## src/rtl/seq_detector_param.sv

```systemverilog
// seq_detector_param: runtime-loadable serial pattern detector with overlap control and saturating match counter
// Ports:
//   clk          rising-edge clock
//   reset_n      asynchronous active-low reset
//   x, x_valid   serial data bit and its qualifier
//   overlap      1 = matches may share bits, 0 = each match needs len fresh bits
//   load         capture pat_in/len_in and restart the search
//   pat_in       new pattern, bit len-1 received first, bit 0 last
//   len_in       new pattern length (clamped to MAX_LEN, 0 disables detection)
//   clr_cnt      synchronous clear of match_count
//   y            registered one-cycle match pulse
//   match_count  saturating count of matches
//   cnt_sat      match_count is all-ones
module seq_detector_param #(
  parameter int MAX_LEN = 8,
  parameter int LW = 4,
  parameter int CNT_W = 8,
  parameter logic [MAX_LEN-1:0] DEF_PAT = 8'b0001_0110,
  parameter logic [LW-1:0] DEF_LEN = 4'd5
) (
  input  logic               clk,
  input  logic               reset_n,
  input  logic               x,
  input  logic               x_valid,
  input  logic               overlap,
  input  logic               load,
  input  logic [MAX_LEN-1:0] pat_in,
  input  logic [LW-1:0]      len_in,
  input  logic               clr_cnt,
  output logic               y,
  output logic [CNT_W-1:0]   match_count,
  output logic               cnt_sat
);
  logic [MAX_LEN-1:0] pat, hist, hist_nxt, mask;
  logic [LW-1:0] len, fill, fill_nxt, len_clamp;
  logic match;
  assign len_clamp = (len_in > LW'(MAX_LEN)) ? LW'(MAX_LEN) : len_in;
  assign hist_nxt = {hist[MAX_LEN-2:0], x};
  // fill never exceeds len, so fill+1 always fits in LW bits
  assign fill_nxt = (fill == len) ? len : fill + LW'(1);
  assign mask = ~({MAX_LEN{1'b1}} << len);
  // len==0 would trivially compare equal under an empty mask, so it is excluded explicitly
  assign match = x_valid && !load && (len != '0) && (fill_nxt == len) && (((hist_nxt ^ pat) & mask) == '0);
  assign cnt_sat = &match_count;
  always_ff @(posedge clk or negedge reset_n) begin
    if (!reset_n) begin
      pat <= DEF_PAT;
      len <= DEF_LEN;
      fill <= '0;
      hist <= '0;
      y <= 1'b0;
      match_count <= '0;
    end else begin
      match_count <= clr_cnt ? '0 : (match && !cnt_sat) ? match_count + CNT_W'(1) : match_count;
      if (load) begin
        pat <= pat_in;
        len <= len_clamp;
        fill <= '0;
        hist <= '0;
        y <= 1'b0;
      end else if (x_valid) begin
        hist <= hist_nxt;
        fill <= (match && !overlap) ? '0 : fill_nxt;
        y <= match;
      end else begin
        y <= 1'b0;
      end
    end
  end
endmodule

```

## config.mk

```make
export PLATFORM = ihp-sg13g2
export DESIGN_NAME = seq_detector_param
export DESIGN_NICKNAME = d
export VERILOG_FILES = /design/src/rtl/seq_detector_param.sv
export SDC_FILE = /design/constraint.sdc
export NUM_CORES = 1
export LEC_CHECK = 0
export ABC_AREA = 1
export BUFFER_PORTS_ARGS = -buffer_cell sg13g2_buf_2
export CAP_MARGIN = 10
export CORE_MARGIN = 20
export CORE_UTILIZATION = 35
export DETAILED_ROUTE_END_ITERATION = 12
export GPL_TIMING_DRIVEN = 0
export PLACE_DENSITY = 0.64
export SYNTH_ARGS = -nofsm -noshare
export SYNTH_HDL_FRONTEND = slang
export SYNTH_SLANG_ARGS = --single-unit
export TNS_END_PERCENT = 10
```

## constraint.sdc

```tcl
create_clock -name clk -period 3.1 [get_ports clk]
set_clock_uncertainty 0.05 [all_clocks]
set_input_delay 0.155 -clock clk [delete_from_list [all_inputs] [get_ports clk]]
set_output_delay 0.155 -clock clk [all_outputs]
set_load 0.02 [all_outputs]
```

## ihp-sg13g2_excerpts/config.mk

```make
# Some lines of ihp-sg13g2/config.mk
# A value set with ?= is a default, which the design's own settings replace.
export DONT_USE_CELLS += \
sg13g2_lgcp_1 \
sg13g2_sighold \
sg13g2_slgcp_1 \
sg13g2_dfrbp_2
export IO_PLACER_V ?= Metal2
export IO_PLACER_H ?= Metal3
export CORE_MARGIN ?= 17.5
export PLACE_DENSITY ?= 0.65
export MIN_ROUTING_LAYER    ?= Metal2
export MAX_ROUTING_LAYER    ?= Metal5
```

## ihp-sg13g2_excerpts/tech.lef

```lef
# Some lines of ihp-sg13g2/lef/sg13g2_tech.lef
LAYER Metal1
  TYPE ROUTING ;
  DIRECTION HORIZONTAL ;
  PITCH 0.42 ;
  WIDTH 0.16 ;
END Metal1
LAYER Metal2
  TYPE ROUTING ;
  DIRECTION VERTICAL ;
  PITCH 0.48 ;
  WIDTH 0.20 ;
END Metal2
LAYER Metal3
  TYPE ROUTING ;
  DIRECTION HORIZONTAL ;
  PITCH 0.42 ;
  WIDTH 0.20 ;
END Metal3
LAYER Metal4
  TYPE ROUTING ;
  DIRECTION VERTICAL ;
  PITCH 0.48 ;
  WIDTH 0.20 ;
END Metal4
LAYER Metal5
  TYPE ROUTING ;
  DIRECTION HORIZONTAL ;
  PITCH 0.42 ;
  WIDTH 0.20 ;
END Metal5
# Some lines of ihp-sg13g2/lef/sg13g2_stdcell.lef
SITE CoreSite
  CLASS CORE ;
  SIZE 0.48 BY 3.78 ;
END CoreSite
```

## ihp-sg13g2_excerpts/setRC.tcl

```tcl
# Some lines of ihp-sg13g2/setRC.tcl
# kohm/um and pF/um, for estimates until the routed wires are extracted.
set_layer_rc -layer Metal2 -resistance 2.53519E-03 -capacitance 1.69121E-04
set_layer_rc -layer Metal3 -resistance 1.54329E-03 -capacitance 1.82832E-04
set_layer_rc -layer Metal4 -resistance 6.31424E-04 -capacitance 1.66454E-04
set_layer_rc -layer Metal5 -resistance 6.84051E-04 -capacitance 8.57431E-05
set_wire_rc -signal -resistance 2.07259E-03 -capacitance 1.73072E-04
set_wire_rc -clock -resistance 2.48603E-03 -capacitance 1.44812E-04
```

## ihp-sg13g2_excerpts/cells.lib

```liberty
/* An excerpt, not the whole library; the values are those that the flow read. Cells: for some kinds
   of gate, the type with the most total area after synthesis of the first run. It also covers part
   of the worst setup path after synthesis of the first run. Delay tables are given for some arcs of
   that path. Everything else is left out. */
/* ihp-sg13g2/lib/sg13g2_stdcell_typ_1p20V_25C.lib */
library (sg13g2_stdcell_typ_1p20V_25C) {
  delay_model : table_lookup;
  capacitive_load_unit (1,pf);
  leakage_power_unit : "1pW";
  time_unit : "1ns";
  voltage_unit : "1V";
  nom_temperature : 25;
  nom_voltage : 1.2;
  operating_conditions (sg13g2_stdcell_typ_1p20V_25C) {
    process : 1;
    temperature : 25;
    voltage : 1.2;
  }
  lu_table_template (TIMING_DELAY_7x7ds1) {
    variable_1 : input_net_transition;
    variable_2 : total_output_net_capacitance;
  }
  cell (sg13g2_dfrbpq_1) {
    area : 48.9888;
    cell_leakage_power : 510.516;
    pin (Q) {
      direction : "output";
      function : "IQ";
    }
    pin (CLK) {
      direction : "input";
      capacitance : 0.00276968;
    }
    pin (D) {
      direction : "input";
      capacitance : 0.00141962;
    }
    pin (RESET_B) {
      direction : "input";
      capacitance : 0.00508666;
    }
    ff (IQ,IQN) {
      clear : "RESET_B'";
      clocked_on : "CLK";
      next_state : "D";
    }
  }
  cell (sg13g2_inv_1) {
    area : 5.4432;
    cell_leakage_power : 63.0032;
    pin (Y) {
      direction : "output";
      function : "!(A)";
    }
    pin (A) {
      direction : "input";
      capacitance : 0.00286745;
    }
  }
  cell (sg13g2_nand2_1) {
    area : 7.2576;
    cell_leakage_power : 81.2456;
    pin (Y) {
      direction : "output";
      function : "!(A*B)";
      timing () {
        related_pin : "B";
        timing_sense : negative_unate;
        timing_type : combinational;
        cell_fall (TIMING_DELAY_7x7ds1) {
          index_1 ("0.0186, 0.0966, 0.174, 0.3294, 0.6408, 1.263, 2.5074");
          index_2 ("0.001, 0.0234, 0.039, 0.0648, 0.108, 0.18, 0.3");
          values ( \
            "0.0350609, 0.128175, 0.191859, 0.297118, 0.473446, 0.766725, 1.25585", \
            "0.0596944, 0.16506, 0.229528, 0.335047, 0.5114, 0.805367, 1.2942", \
            "0.0739712, 0.196359, 0.264002, 0.370969, 0.547623, 0.84148, 1.33094", \
            "0.0923331, 0.247586, 0.323694, 0.43819, 0.618674, 0.913244, 1.40263", \
            "0.116725, 0.327295, 0.421046, 0.55329, 0.750662, 1.05624, 1.54838", \
            "0.151386, 0.445147, 0.56843, 0.735453, 0.970356, 1.31214, 1.83084", \
            "0.202186, 0.606791, 0.781096, 1.00635, 1.30755, 1.72415, 2.31785" \
          );
        }
      }
    }
    pin (A) {
      direction : "input";
      capacitance : 0.00288593;
    }
    pin (B) {
      direction : "input";
      capacitance : 0.00297812;
    }
  }
  cell (sg13g2_nor2b_2) {
    area : 12.7008;
    pin (Y) {
      direction : "output";
      function : "!(A+!B_N)";
      timing () {
        related_pin : "A";
        timing_sense : negative_unate;
        timing_type : combinational;
        cell_rise (TIMING_DELAY_7x7ds1) {
          index_1 ("0.0186, 0.0966, 0.174, 0.3294, 0.6408, 1.263, 2.5074");
          index_2 ("0.001, 0.0468, 0.078, 0.1296, 0.216, 0.36, 0.6");
          values ( \
            "0.0307219, 0.166918, 0.257092, 0.405377, 0.653767, 1.06762, 1.75655", \
            "0.0513053, 0.202243, 0.292557, 0.441398, 0.690123, 1.10406, 1.79484", \
            "0.0617032, 0.235822, 0.327424, 0.476224, 0.724669, 1.13937, 1.82792", \
            "0.0761514, 0.293664, 0.394833, 0.548381, 0.797729, 1.21153, 1.90119", \
            "0.0947806, 0.380969, 0.505954, 0.681406, 0.944173, 1.36145, 2.05083", \
            "0.118572, 0.500238, 0.662401, 0.883606, 1.19224, 1.64553, 2.34493", \
            "0.148311, 0.654464, 0.874507, 1.16672, 1.56439, 2.11179, 2.89584" \
          );
        }
      }
    }
    pin (A) {
      direction : "input";
      capacitance : 0.00567165;
    }
    pin (B_N) {
      direction : "input";
      capacitance : 0.00268047;
    }
  }
}
```

== After elaboration in Yosys (flattened, before gate mapping) ==
Index checks and enable logic that the tools add are counted.
W data, S select, Z words.
Storage, ports and cells
  output and inout bits: 10
  logic and storage cells: 40
  bits in registers: 32
  bits of input ports: 19
Cells by class
  bitwise logic cells: 3
  equal/unequal tests: 2
  add/subtract/negate cells: 2
  mux-type cells: 11
  reductions and logical operators: 14
  $lt $le $gt $ge: 1
  shift operators: 1
Operators by type and width (count)
  $mux W4: 5
  $mux W8: 2
  $mux W7: 2
  $add A8 B1 Y8 const B: 1
  $and A8 B8 Y8: 1
  $eq A4 B4 Y1: 2
  $logic_not A8 Y1: 1
  $not A8 Y8: 1
  $reduce_and A8 Y1: 1
  $shl A8 B4 Y8 const A: 1
  $xor A8 B8 Y8: 1
  $logic_and A1 B1 Y1: 6
  $add A4 B1 Y4 const B: 1
  $gt A4 B4 Y1 const B: 1
  $reduce_bool A2 Y1: 2
  $reduce_bool A4 Y1: 1
  $logic_not A1 Y1: 3
  $mux W1: 2

== Longest topological paths before layout ==
Gate-level depths: netlist of the first run.
  word-level depth: 9
  depth in mapped cells: 14
  gate-level depth less buffers: 13

== Worst setup path after synthesis of the first run ==
Ideal clock, no wire load.
  path type: register to register
  from: reg match_count[0]
  to: reg match_count[0]
  data required time: 2.931 ns
  period minus slack after synthesis: 1.298 ns
  path slack: 1.802 ns
  library setup time: 0.119 ns
  path buffers: 1
  cell stages (with the launch flop): 15
  arrival: 1.129 ns
  cell sequence: dfrbpq_1 -> nand2_1 -> inv_1 -> nand2_1 -> inv_1 -> nand2_2 -> nor2b_2 -> nand2_1 -> nor2b_2 -> nand2_1 -> nand3_1 -> buf_4 -> nand2_2 -> nand2_1 -> nand2_1
Between the ends
  cells in the longest elaborated chain, start to end: 4
  elaborated cells on any way between the ends: 7
  classes of those cells: 1 x add/sub; 2 x mux; 4 x reduce/logical
Ends and longest elaborated chain
  from (decl): RTL line 31  | output logic [CNT_W-1:0] match_count,
  from (signal assigned): RTL line 54  | match_count <= clr_cnt ? '0 : (match && !cnt_sat) ? match_count + CNT_W'(1) : match_count;
  branches (longest 4 deep; another with $add A8 B1 Y8)
Several ways; the timed one is not identified. The select of a mux whose other input is x is not followed.
A chain may end at the register's enable or synchronous reset.

== Worst setup path after layout of the first run ==
  from: reg len[3]
  to: reg match_count[1]
Between the ends
  cells in the longest elaborated chain, start to end: 7
  elaborated cells on any way between the ends: 13
  classes of those cells: 2 x eq/ne; 1 x shift; 1 x mux; 2 x bitwise; 7 x reduce/logical
Ends and longest elaborated chain
  from (decl): RTL line 35  | logic [LW-1:0] len, fill, fill_nxt, len_clamp;
  from (signal assigned): RTL line 57  | len <= len_clamp;
  $shl A8 B4 Y8 / $eq A4 B4 Y1 (equally long branches): RTL line 41, 40
  $not A8 Y8 / $mux W4 (equally long branches): RTL line 41, 40
  $and A8 B8 Y8 / $eq A4 B4 Y1 (equally long branches): RTL line 43  | assign match = x_valid && !load && (len != '0) && (fill_nxt == len) && (((hist_nxt ^ pat) & mask) == '0);
  $logic_not A8 Y1 / $logic_and A1 B1 Y1 (equally long branches): RTL line 43
  $logic_and A1 B1 Y1 (*): RTL line 43
  $logic_and A1 B1 Y1 (*): RTL line 54
  $reduce_bool A2 Y1 (no line) (*)
Mark *: on every way between the ends. The rest lies on a longest branch, timed or not.

== Cells and area after synthesis of the first run, for the excerpt's cell types ==
Cells by type
  dfrbpq_1: count 32, total area 1567.6 um^2
  nand2_1: count 62, total area 450.0 um^2
  inv_1: count 26, total area 141.5 um^2
  nor2b_2: count 4, total area 50.8 um^2
  other types (18): count 105, total area 1050.5 um^2
  all cells: count 229, total area 3260.4 um^2

== Cell delays on the worst setup path before layout of the first run ==
Ideal clock, no wire load.
Launch
  path type: register to register
  clock arrival at the launching flip-flop: 0.0000 ns
Arc by arc
  dfrbpq_1: timing arc CLK->Q, edges rise->rise, input transition 0.0000 ns, load capacitance 0.0322 pF, cell delay 0.2368 ns
  nand2_1: timing arc B->Y, edges rise->fall, input transition 0.1383 ns, load capacitance 0.0028 pF, cell delay 0.0767 ns
  inv_1: timing arc A->Y, edges fall->rise, input transition 0.0482 ns, load capacitance 0.0089 pF, cell delay 0.0537 ns
  nand2_1: timing arc A->Y, edges rise->fall, input transition 0.0491 ns, load capacitance 0.0028 pF, cell delay 0.0473 ns
  inv_1: timing arc A->Y, edges fall->rise, input transition 0.0413 ns, load capacitance 0.0116 pF, cell delay 0.0600 ns
  nand2_2: timing arc A->Y, edges rise->fall, input transition 0.0584 ns, load capacitance 0.0083 pF, cell delay 0.0562 ns
  nor2b_2: timing arc A->Y, edges fall->rise, input transition 0.0499 ns, load capacitance 0.0089 pF, cell delay 0.0636 ns
  nand2_1: timing arc A->Y, edges rise->fall, input transition 0.0598 ns, load capacitance 0.0083 pF, cell delay 0.0762 ns
  nor2b_2: timing arc A->Y, edges fall->rise, input transition 0.0699 ns, load capacitance 0.0090 pF, cell delay 0.0699 ns
  nand2_1: timing arc A->Y, edges rise->fall, input transition 0.0637 ns, load capacitance 0.0057 pF, cell delay 0.0652 ns
  nand3_1: timing arc C->Y, edges fall->rise, input transition 0.0544 ns, load capacitance 0.0039 pF, cell delay 0.0544 ns
  buf_4: timing arc A->X, edges rise->rise, input transition 0.0474 ns, load capacitance 0.0261 pF, cell delay 0.1069 ns
  nand2_2: timing arc A->Y, edges rise->fall, input transition 0.0439 ns, load capacitance 0.0199 pF, cell delay 0.0789 ns
  nand2_1: timing arc A->Y, edges fall->rise, input transition 0.0799 ns, load capacitance 0.0029 pF, cell delay 0.0462 ns
  nand2_1: timing arc A->Y, edges rise->fall, input transition 0.0351 ns, load capacitance 0.0014 pF, cell delay 0.0368 ns
End of the path
  arrival: 1.1286 ns
  data required time: 2.9306 ns
  path slack: 1.8020 ns

==> key figures, run 1 <==
Hold path
  • Hold Path Sink: len[0]
  • Worst hold path startpoint: len_in[0]
  • Hold path cells: 2
  • Worst hold path type: input port to flop

Worst setup path
  • Crit path kind: flop to flop
  • Worst R2R Start: len[3]
  • Slowest-stage cell, CP: dfrbpq_1
  • Crit-path most repeated cell: nand2_1
  • CP arrival: about 1600 ps
  • Crit-path cells: inv_2, buf_1, nand2_1, nand2_1, nand2_1, nand2_1, nand2_1, nand2_1, nand2_1, nor2b_2, nand3_1, buf_4, nand2_2, nand2_1, nand2_1
  • FF-to-FF path depth: 15
  • Worst R2R End: match_count[1]
  • R2r setup slk: ~1600 ps
  • WP data required: 3150 ps
  • Startpoint Class: flop
  • Slowest stage delay, CP: 230 ps
  • Crit. End Element: flop
  • Crit Path Max Fanout: 8

Place
  • Port bufs: 26
  • Post-DP HPWL: approximately 4400 µm
  • Final Wtd Congestion: between 0.4 and 0.5

Global route
  • Global-route wire length before repair: between 9000 and 10,000 µm
  • GRT Util Overall: 4.655%
  • Initial antenna violation count: 0
  • Largest net degree at the start of global routing: 9
  • GR Overflow Total: 0
  • Number of global-route vias before repair: 1,568

Layout
  • Layout area overhead: 14.47%
  • Fillers: 547
  • Share of post-route cells with drive strength above 1: 16.67%
  • Nets: roughly 300
  • ANT cells: 0

CTS
  • Deepest clock path buffer count: 2
  • CTS Buf Count: 9
  • Hold-fix buffers, CTS: 0
  • Post-CTS sizing: 0
  • H-tree depth: 3
  • Clock Sinks: 32
  • Worst-path clk slew: ~40 ps
  • Setup bufs post-CTS: 0
  • CTS tree: built
  • Worst skew pair latency: 220 ps
  • Clock root cell: buf_4

Detailed routing
  • Drt pass-1 iters: 4
  • DR iter-0 viols: 46
  • Vias: 1,511
  • DR WL/cell: 20.48 µm
  • Vias per cell: 5.475
  • DRT Wirelength: roughly 5700 µm
  • DRT Metal2 WL: 3161 µm
  • ANT nets after route: 0
  • DRC viols: 0
  • Metal4 routed WL: 28 µm
  • DR WL Metal3: 2463 µm

STA
  • Setup TNS: 0 ps
  • Slew @ Worst Pin: 248.2 ps
  • Final min period: 1492 ps
  • Final Max Tran Viols: 0
  • Fmax: 0.6703 GHz
  • Setup Viol. Count Final: 0
  • WHS: roughly 17 ps
  • Max-fanout violation count: 0
  • Final Hold Vio Count: 0
  • Fin crit share: between 40% and 50%
  • RSZ-0062 raised after global routing: no
  • Max-Slew Margin vs Limit: 90.10%

Floorplanning
  • Top-level port count: 29
  • Die X: 136.5 µm
  • # Taps: 0
  • Full die area: 0.01864 mm²
  • Core area: around 0.0087 mm²
  • # rows: 24
  • Initial Util: 37.44%
  • Die H: 136.5 µm

Synth
  • Seq cells post-synth: 32
  • Synthesized area: 0.003260 mm²
  • Post-synthesis net count: 248
  • Syn Area/Cell: 14.24 µm²
  • Mapped Cells: 229
  • Syn. warnings: 1
  • Post-synthesis sequential area ratio: 48.08%
  • Cell variety after synth: 22

Pwr
  • Max VDD drop: approximately 0.0024 V
  • Leak pwr: 325.0 nW
  • PwrDens: ~240 mW/mm²

Run
  • Number of max-cap violations: 0

Outcome
  • Run status: completed
==> sequential cells by signal (all words and copies together), names as in the netlist <==
| name | cells |
|---|---|
| match_count | 8 |
| pat | 8 |
| hist | 7 |
| fill | 4 |
| len | 4 |
| y | 1 |
==> cell type report <==
class / count / area (µm²) / share of cell area (%)
repair buffers: 38 / 341.1 / 9.140
plain buffers: 5 / 59.88 / 1.604
inverters: 27 / 148.8 / 3.986
multi-input cells: 165 / 1484 / 39.77
flip-flops and latches: 32 / 1568 / 42.00
clock buffers: 9 / 130.6 / 3.500
==> critical path, delay by kind of cell, from the launching register on <==
family	cells	cell delay (ps)
buffers and inverters	3	320
AND/OR/NAND/NOR	12	760
flip-flops	1	230
==> cell usage after synthesis (all sizes together) <==
cell	number	share of area [%]
xor2	6	2.7
nor2	20	4.6
nand2b	1	0.28
nor2b	5	1.8
o21ai	14	3.9
xnor2	9	4.0
a21oi	7	1.9
inv	27	4.6
nor3	9	2.5
and2	1	0.28
nand2	65	15
buf	5	1.8
dfrbpq	32	48
mux2	3	1.7
nand3	23	6.4
a22oi	2	0.67
==> cell families (layout without fill, tap and decap cells) <==
logic type      count (synthesis)  in the layout  synth area share [%]
simple gates                  124            124                 30.66
mux                             3              3                 1.669
xor+xnor                       15             15                 6.678
flops                          32             32                 48.08
buf+inv                        32             79                 6.400
compound gates                 23             23                 6.509
==> worst max path at each step <==
stage | start | to | slack (ps)
2_1_floorplan | match_count[0] | match_count[0] | 1800
3_3_place_gp | x_valid | match_count[3] | 1620
3_5_place_dp | len[3] | match_count[3] | 1610
4_1_cts | len[3] | match_count[2] | 1600
5_1_grt | len[3] | match_count[6] | 1410
6_report | len[3] | match_count[1] | 1610
==> power breakdown <==
group / switching (W) / internal, W
combinational: 0.0000607 / 0.0000473
sequential: 0.0000165 / 0.000582
clock: 0.0000919 / 0.000106
==> cell usage in the layout, fill, tap and decap left out <==
cell and count:
dfrbpq_1 32, dlygate4sd3_1 2, nor2_2 1, nand3_1 23
nand2_2 3, and2_1 1, nor2b_2 4, nor3_1 9
buf_1 13, o21ai_1 14, buf_4 10, xnor2_1 9
inv_2 1, nor2b_1 1, nor2_1 19, nand2b_1 1
xor2_1 6, a21oi_1 7, inv_1 26, mux2_1 3
nand2_1 62, buf_2 26, buf_8 1, a22oi_1 2
==> layer usage <==
layer   global-route usage (%)  part of all wire [%]  up-vias
Metal1                       -                     -      853
Metal2                   11.90                    56      650
Metal3                   7.262                    44        8
Metal4                       0                  0.50        0
Metal5                       0                     0        -
==> per-stage QoR <==
stage	power, W	area, µm²	worst slack [ps]	util [%]	cells
finish	0.0009042	3732	1608	42.85	276
global route	0.0009430	3732	1408	42.85	276
CTS	0.0009076	3700	1597	42.48	274
detailed placement	0.0007107	3569	1613	40.98	265
global placement	0.0007056	3496	1622	40.15	255
floorplan	0.0006741	3260	1802	-	229
No activity file was read; power rests on OpenSTA's default activity.
==> inputs of run 2 (changes only) <==
- ABC_AREA: 1 -> 0
- PLACE_DENSITY: 0.64 -> 0.66
- clock period: 3.1 -> 1.3 ns (I/O delays scaled with it)
==> run 2 against run 1 <==
The run now ends with negative setup slack unresolved. Count of clock-buffer cells in the layout up 7. Sequential power up 140%. Global-route usage up 0.25 points. Largest power group unchanged. Synthesized cell count down 13%. Largest cell class is now multi-input gates. Combinational power rose to 4.9 times the previous value. Final area up 12%.
==> key figures, run 2 <==
Synth
  • Main flop type after synthesis: dfrbpq_1
  • Syn. warnings: 1 (unchanged)
  • Post-synthesis sequential area ratio: 47.63% (-0.45 points)
  • Syn Area/Cell: 16.54 µm² (+16%)
  • Largest cells by area after synthesis: dfrbpq_1 48%, mux2_1 6.1%, nand2_1 5.1%
  • Post-synthesis net count: 218 (-12%)
  • Mapped Cells: 199 (-13%)
  • Seq cells post-synth: 32 (unchanged)
  • Most common library cells after synthesis: 32 x dfrbpq_1, 23 x nand2_1, 19 x nor2_1
  • Synth area leader: dfrbpq_1
  • Top-count cell post-synth: dfrbpq_1
  • Cell variety after synth: 30 (+36%)
  • Synth top area share: 47.63% (-0.45 points)
  • Synthesized area: 0.003291 mm² (+0.95%)

Global route
  • Largest net degree at the start of global routing: 9 (unchanged)
  • Global-route wire length before repair: 10,120 µm (+8.6%)
  • Initial antenna violation count: 0 (unchanged)
  • GRT Util Overall: 4.905% (+0.25 points)
  • GR Overflow Total: 0 (unchanged)
  • Number of global-route vias before repair: 1,586 (+1.1%)

Floorplanning
  • Core area: 0.008753 mm² (+0.50%)
  • Die X: 137.0 µm (+0.34%)
  • Top-level port count: 29 (unchanged)
  • Die H: 137.0 µm (+0.34%)
  • Full die area: 0.01876 mm² (+0.68%)
  • # rows: 24 (unchanged)
  • Initial Util: 37.60% (+0.17 points)
  • # Taps: 0 (unchanged)

CTS
  • H-tree depth: 3 (unchanged)
  • Deepest clock path buffer count: 2 (unchanged)
  • Worst-path clk slew: 40 ps (about the same)
  • CTS Buf Count: 9 (unchanged)
  • CTS tree: built
  • Clock root cell: buf_4
  • Clock Sinks: 32 (unchanged)
  • Worst skew pair latency: 220 ps (about the same)

STA
  • Final worst slack: -78.37 ps (-1686 ps)
  • Setup Viol. Count Final: 12 (+12)
  • Final Max Tran Viols: 0 (unchanged)
  • Max-Slew Margin vs Limit: 89.79% (-0.31 points)
  • Fin crit share: 106.0% (+58 points)
  • RSZ-0062 raised after global routing: yes
  • Final min period: 1378 ps (-113.5 ps)
  • Slew @ Worst Pin: 256.0 ps (+7.743 ps)
  • Fmax: 0.7255 GHz (+8.2%)
  • Max-fanout violation count: 0 (unchanged)
  • Final Hold Vio Count: 0 (unchanged)
  • Setup TNS: -704.9 ps (-704.9 ps)

Detailed routing
  • DR iter-0 viols: 116 (+150%)
  • ANT nets after route: 0 (unchanged)
  • DRC viols: 0 (unchanged)
  • DR WL/cell: 23.21 µm (+13%)
  • Vias per cell: 5.538 (+1.2%)
  • Vias: 1,545 (+2.3%)
  • DRT Wirelength: 6475 µm (+15%)
  • Drt pass-1 iters: 4 (unchanged)

Outcome
  • Run status: complete, but fails checks
  • Failing checks: negative setup slack

Layout
  • Fillers: 525 (-4.0%)
  • Most common cell after layout, fill and taps aside: buf_1
  • Area of the multi-input gates: 0.001589 mm² (+7.1%)
  • Storage cell area: 0.001579 mm² (+0.69%)
  • Finished Cell Area: 0.004193 mm² (+12%)
  • Largest regs: match_count x8, pat x8, hist x7
  • Fin util: 47.91% (+5.1 points)
  • Share of post-route cells with drive strength above 1: 23.30% (+6.6 points)
  • Most frequent cells in the layout: 33 x buf_1, 30 x buf_2, 26 x dfrbpq_1
  • ANT cells: 0 (unchanged)
  • Nets: 293 (-1.3%)
  • Layout area overhead: 27.40%

Worst setup path
  • Crit Path Max Fanout: 8 (unchanged)
  • CP arrival: 1430 ps (-120 ps)
  • Worst R2R Start: len[2]
  • Crit path from: len[2]
  • R2r setup slk: -80 ps (-1690 ps)
  • Startpoint Class: flop
  • Crit path kind: flop to flop
  • Crit. End Element: flop
  • WP data required: 1350 ps (-1800 ps)

Place
  • Post-DP HPWL: 4615 µm (+4.4%)
  • Port bufs: 27 (+3.8%)
  • Final Wtd Congestion: 0.4990 (+0.42%)
  • Placed cell area: 0.003640 mm² (+2.0%)

Pwr
  • Leak pwr: 306.3 nW (-5.7%)
  • Final Total Pwr: 0.002546 W (+180%)
  • Max VDD drop: 0.005956 V (+150%)
  • PwrDens: 607.3 mW/mm² (+150%)

Hold path
  • Worst hold path type: input port to flop
  • Worst hold path startpoint: len_in[2]

Run
  • Number of max-cap violations: 0 (unchanged)
run 2: cell count changes after synthesis, sizes merged, moves of 2 or more:
cell	delta
mux2	+10
buf	+4
nor3	-2
nand2b	+12
a21oi	+9
a21o	+3
nor2b	+5
nand4	+5
inv	-17
o21ai	-2
nand2	-42
nand3	-18
a221oi	+2
run 2: kinds of logic after synthesis:
logic type | after synthesis | synth area share (%)
XOR/XNOR | 13 | 5.733
AO/OA/AOI/OAI | 34 | 10.42
flip-flops | 32 | 47.63
AND/OR/NAND/NOR | 88 | 24.15
multiplexers | 13 | 7.277
buffers and inverters | 19 | 4.796
run 2: path summary, 6_finish.rpt:
path                                  end  cells after the start
max                               fill[1]                      8
min                                len[2]                      3
max reg2reg                       fill[1]                      8
min reg2reg                match_count[7]                      2
max in group asynchronous          pat[0]                      4
min in group asynchronous  match_count[5]                      2
run 2: cell type report:
| cell class | instances | area share (%) |
|---|---|---|
| Buffer | 9 | 2.553 |
| Clock buffer | 16 | 4.327 |
| Sequential cell | 32 | 37.65 |
| Inverter | 10 | 1.341 |
| Multi-Input combinational cell | 148 | 37.91 |
| Timing Repair Buffer | 64 | 16.23 |
run 2: where the power goes:
part	switching [W]	internal (W)
Sequential	0.0000423	0.00140
Clock	0.000259	0.000313
Combinational	0.000229	0.000299
run 2: stage by stage:
step	cells	hold WS [ps]	setup WS (ps)
finish	279	27.96	-78.37
global route	279	26.21	-149.8
CTS	277	9.402	-77.83
detailed placement	239	152.5	-375.9
global placement	226	146.2	-197.8
floorplan	199	87.16	1.262
run 2: repair_timing:
action	CTS	global route
gates resized for setup	13	2
pin swaps	14	6
setup endpoints to repair	13	12
hold buffers	12	0
setup buffers	10	2
endpoints found under the hold margin	13	0
run 2: worst max-delay path: stages, from the launching register on:
cell,delay (ps)
dfrbpq_2,200
xor2_1,150
mux2_2,210
o21ai_1,110
a21oi_2,100
buf_8,100
buf_16,80
nor3_2,170
o21ai_1,100
run 2: layer usage:
metal | share of wire (%) | routed length, µm | track usage (%) | vias up
Metal2 | 58 | 3771 | 13.07 | 681
Metal1 | - | - | - | 853
Metal3 | 41 | 2644 | 7.269 | 11
Metal4 | 0.91 | 59 | 0 | 0
Metal5 | 0 | 0 | 0 | -
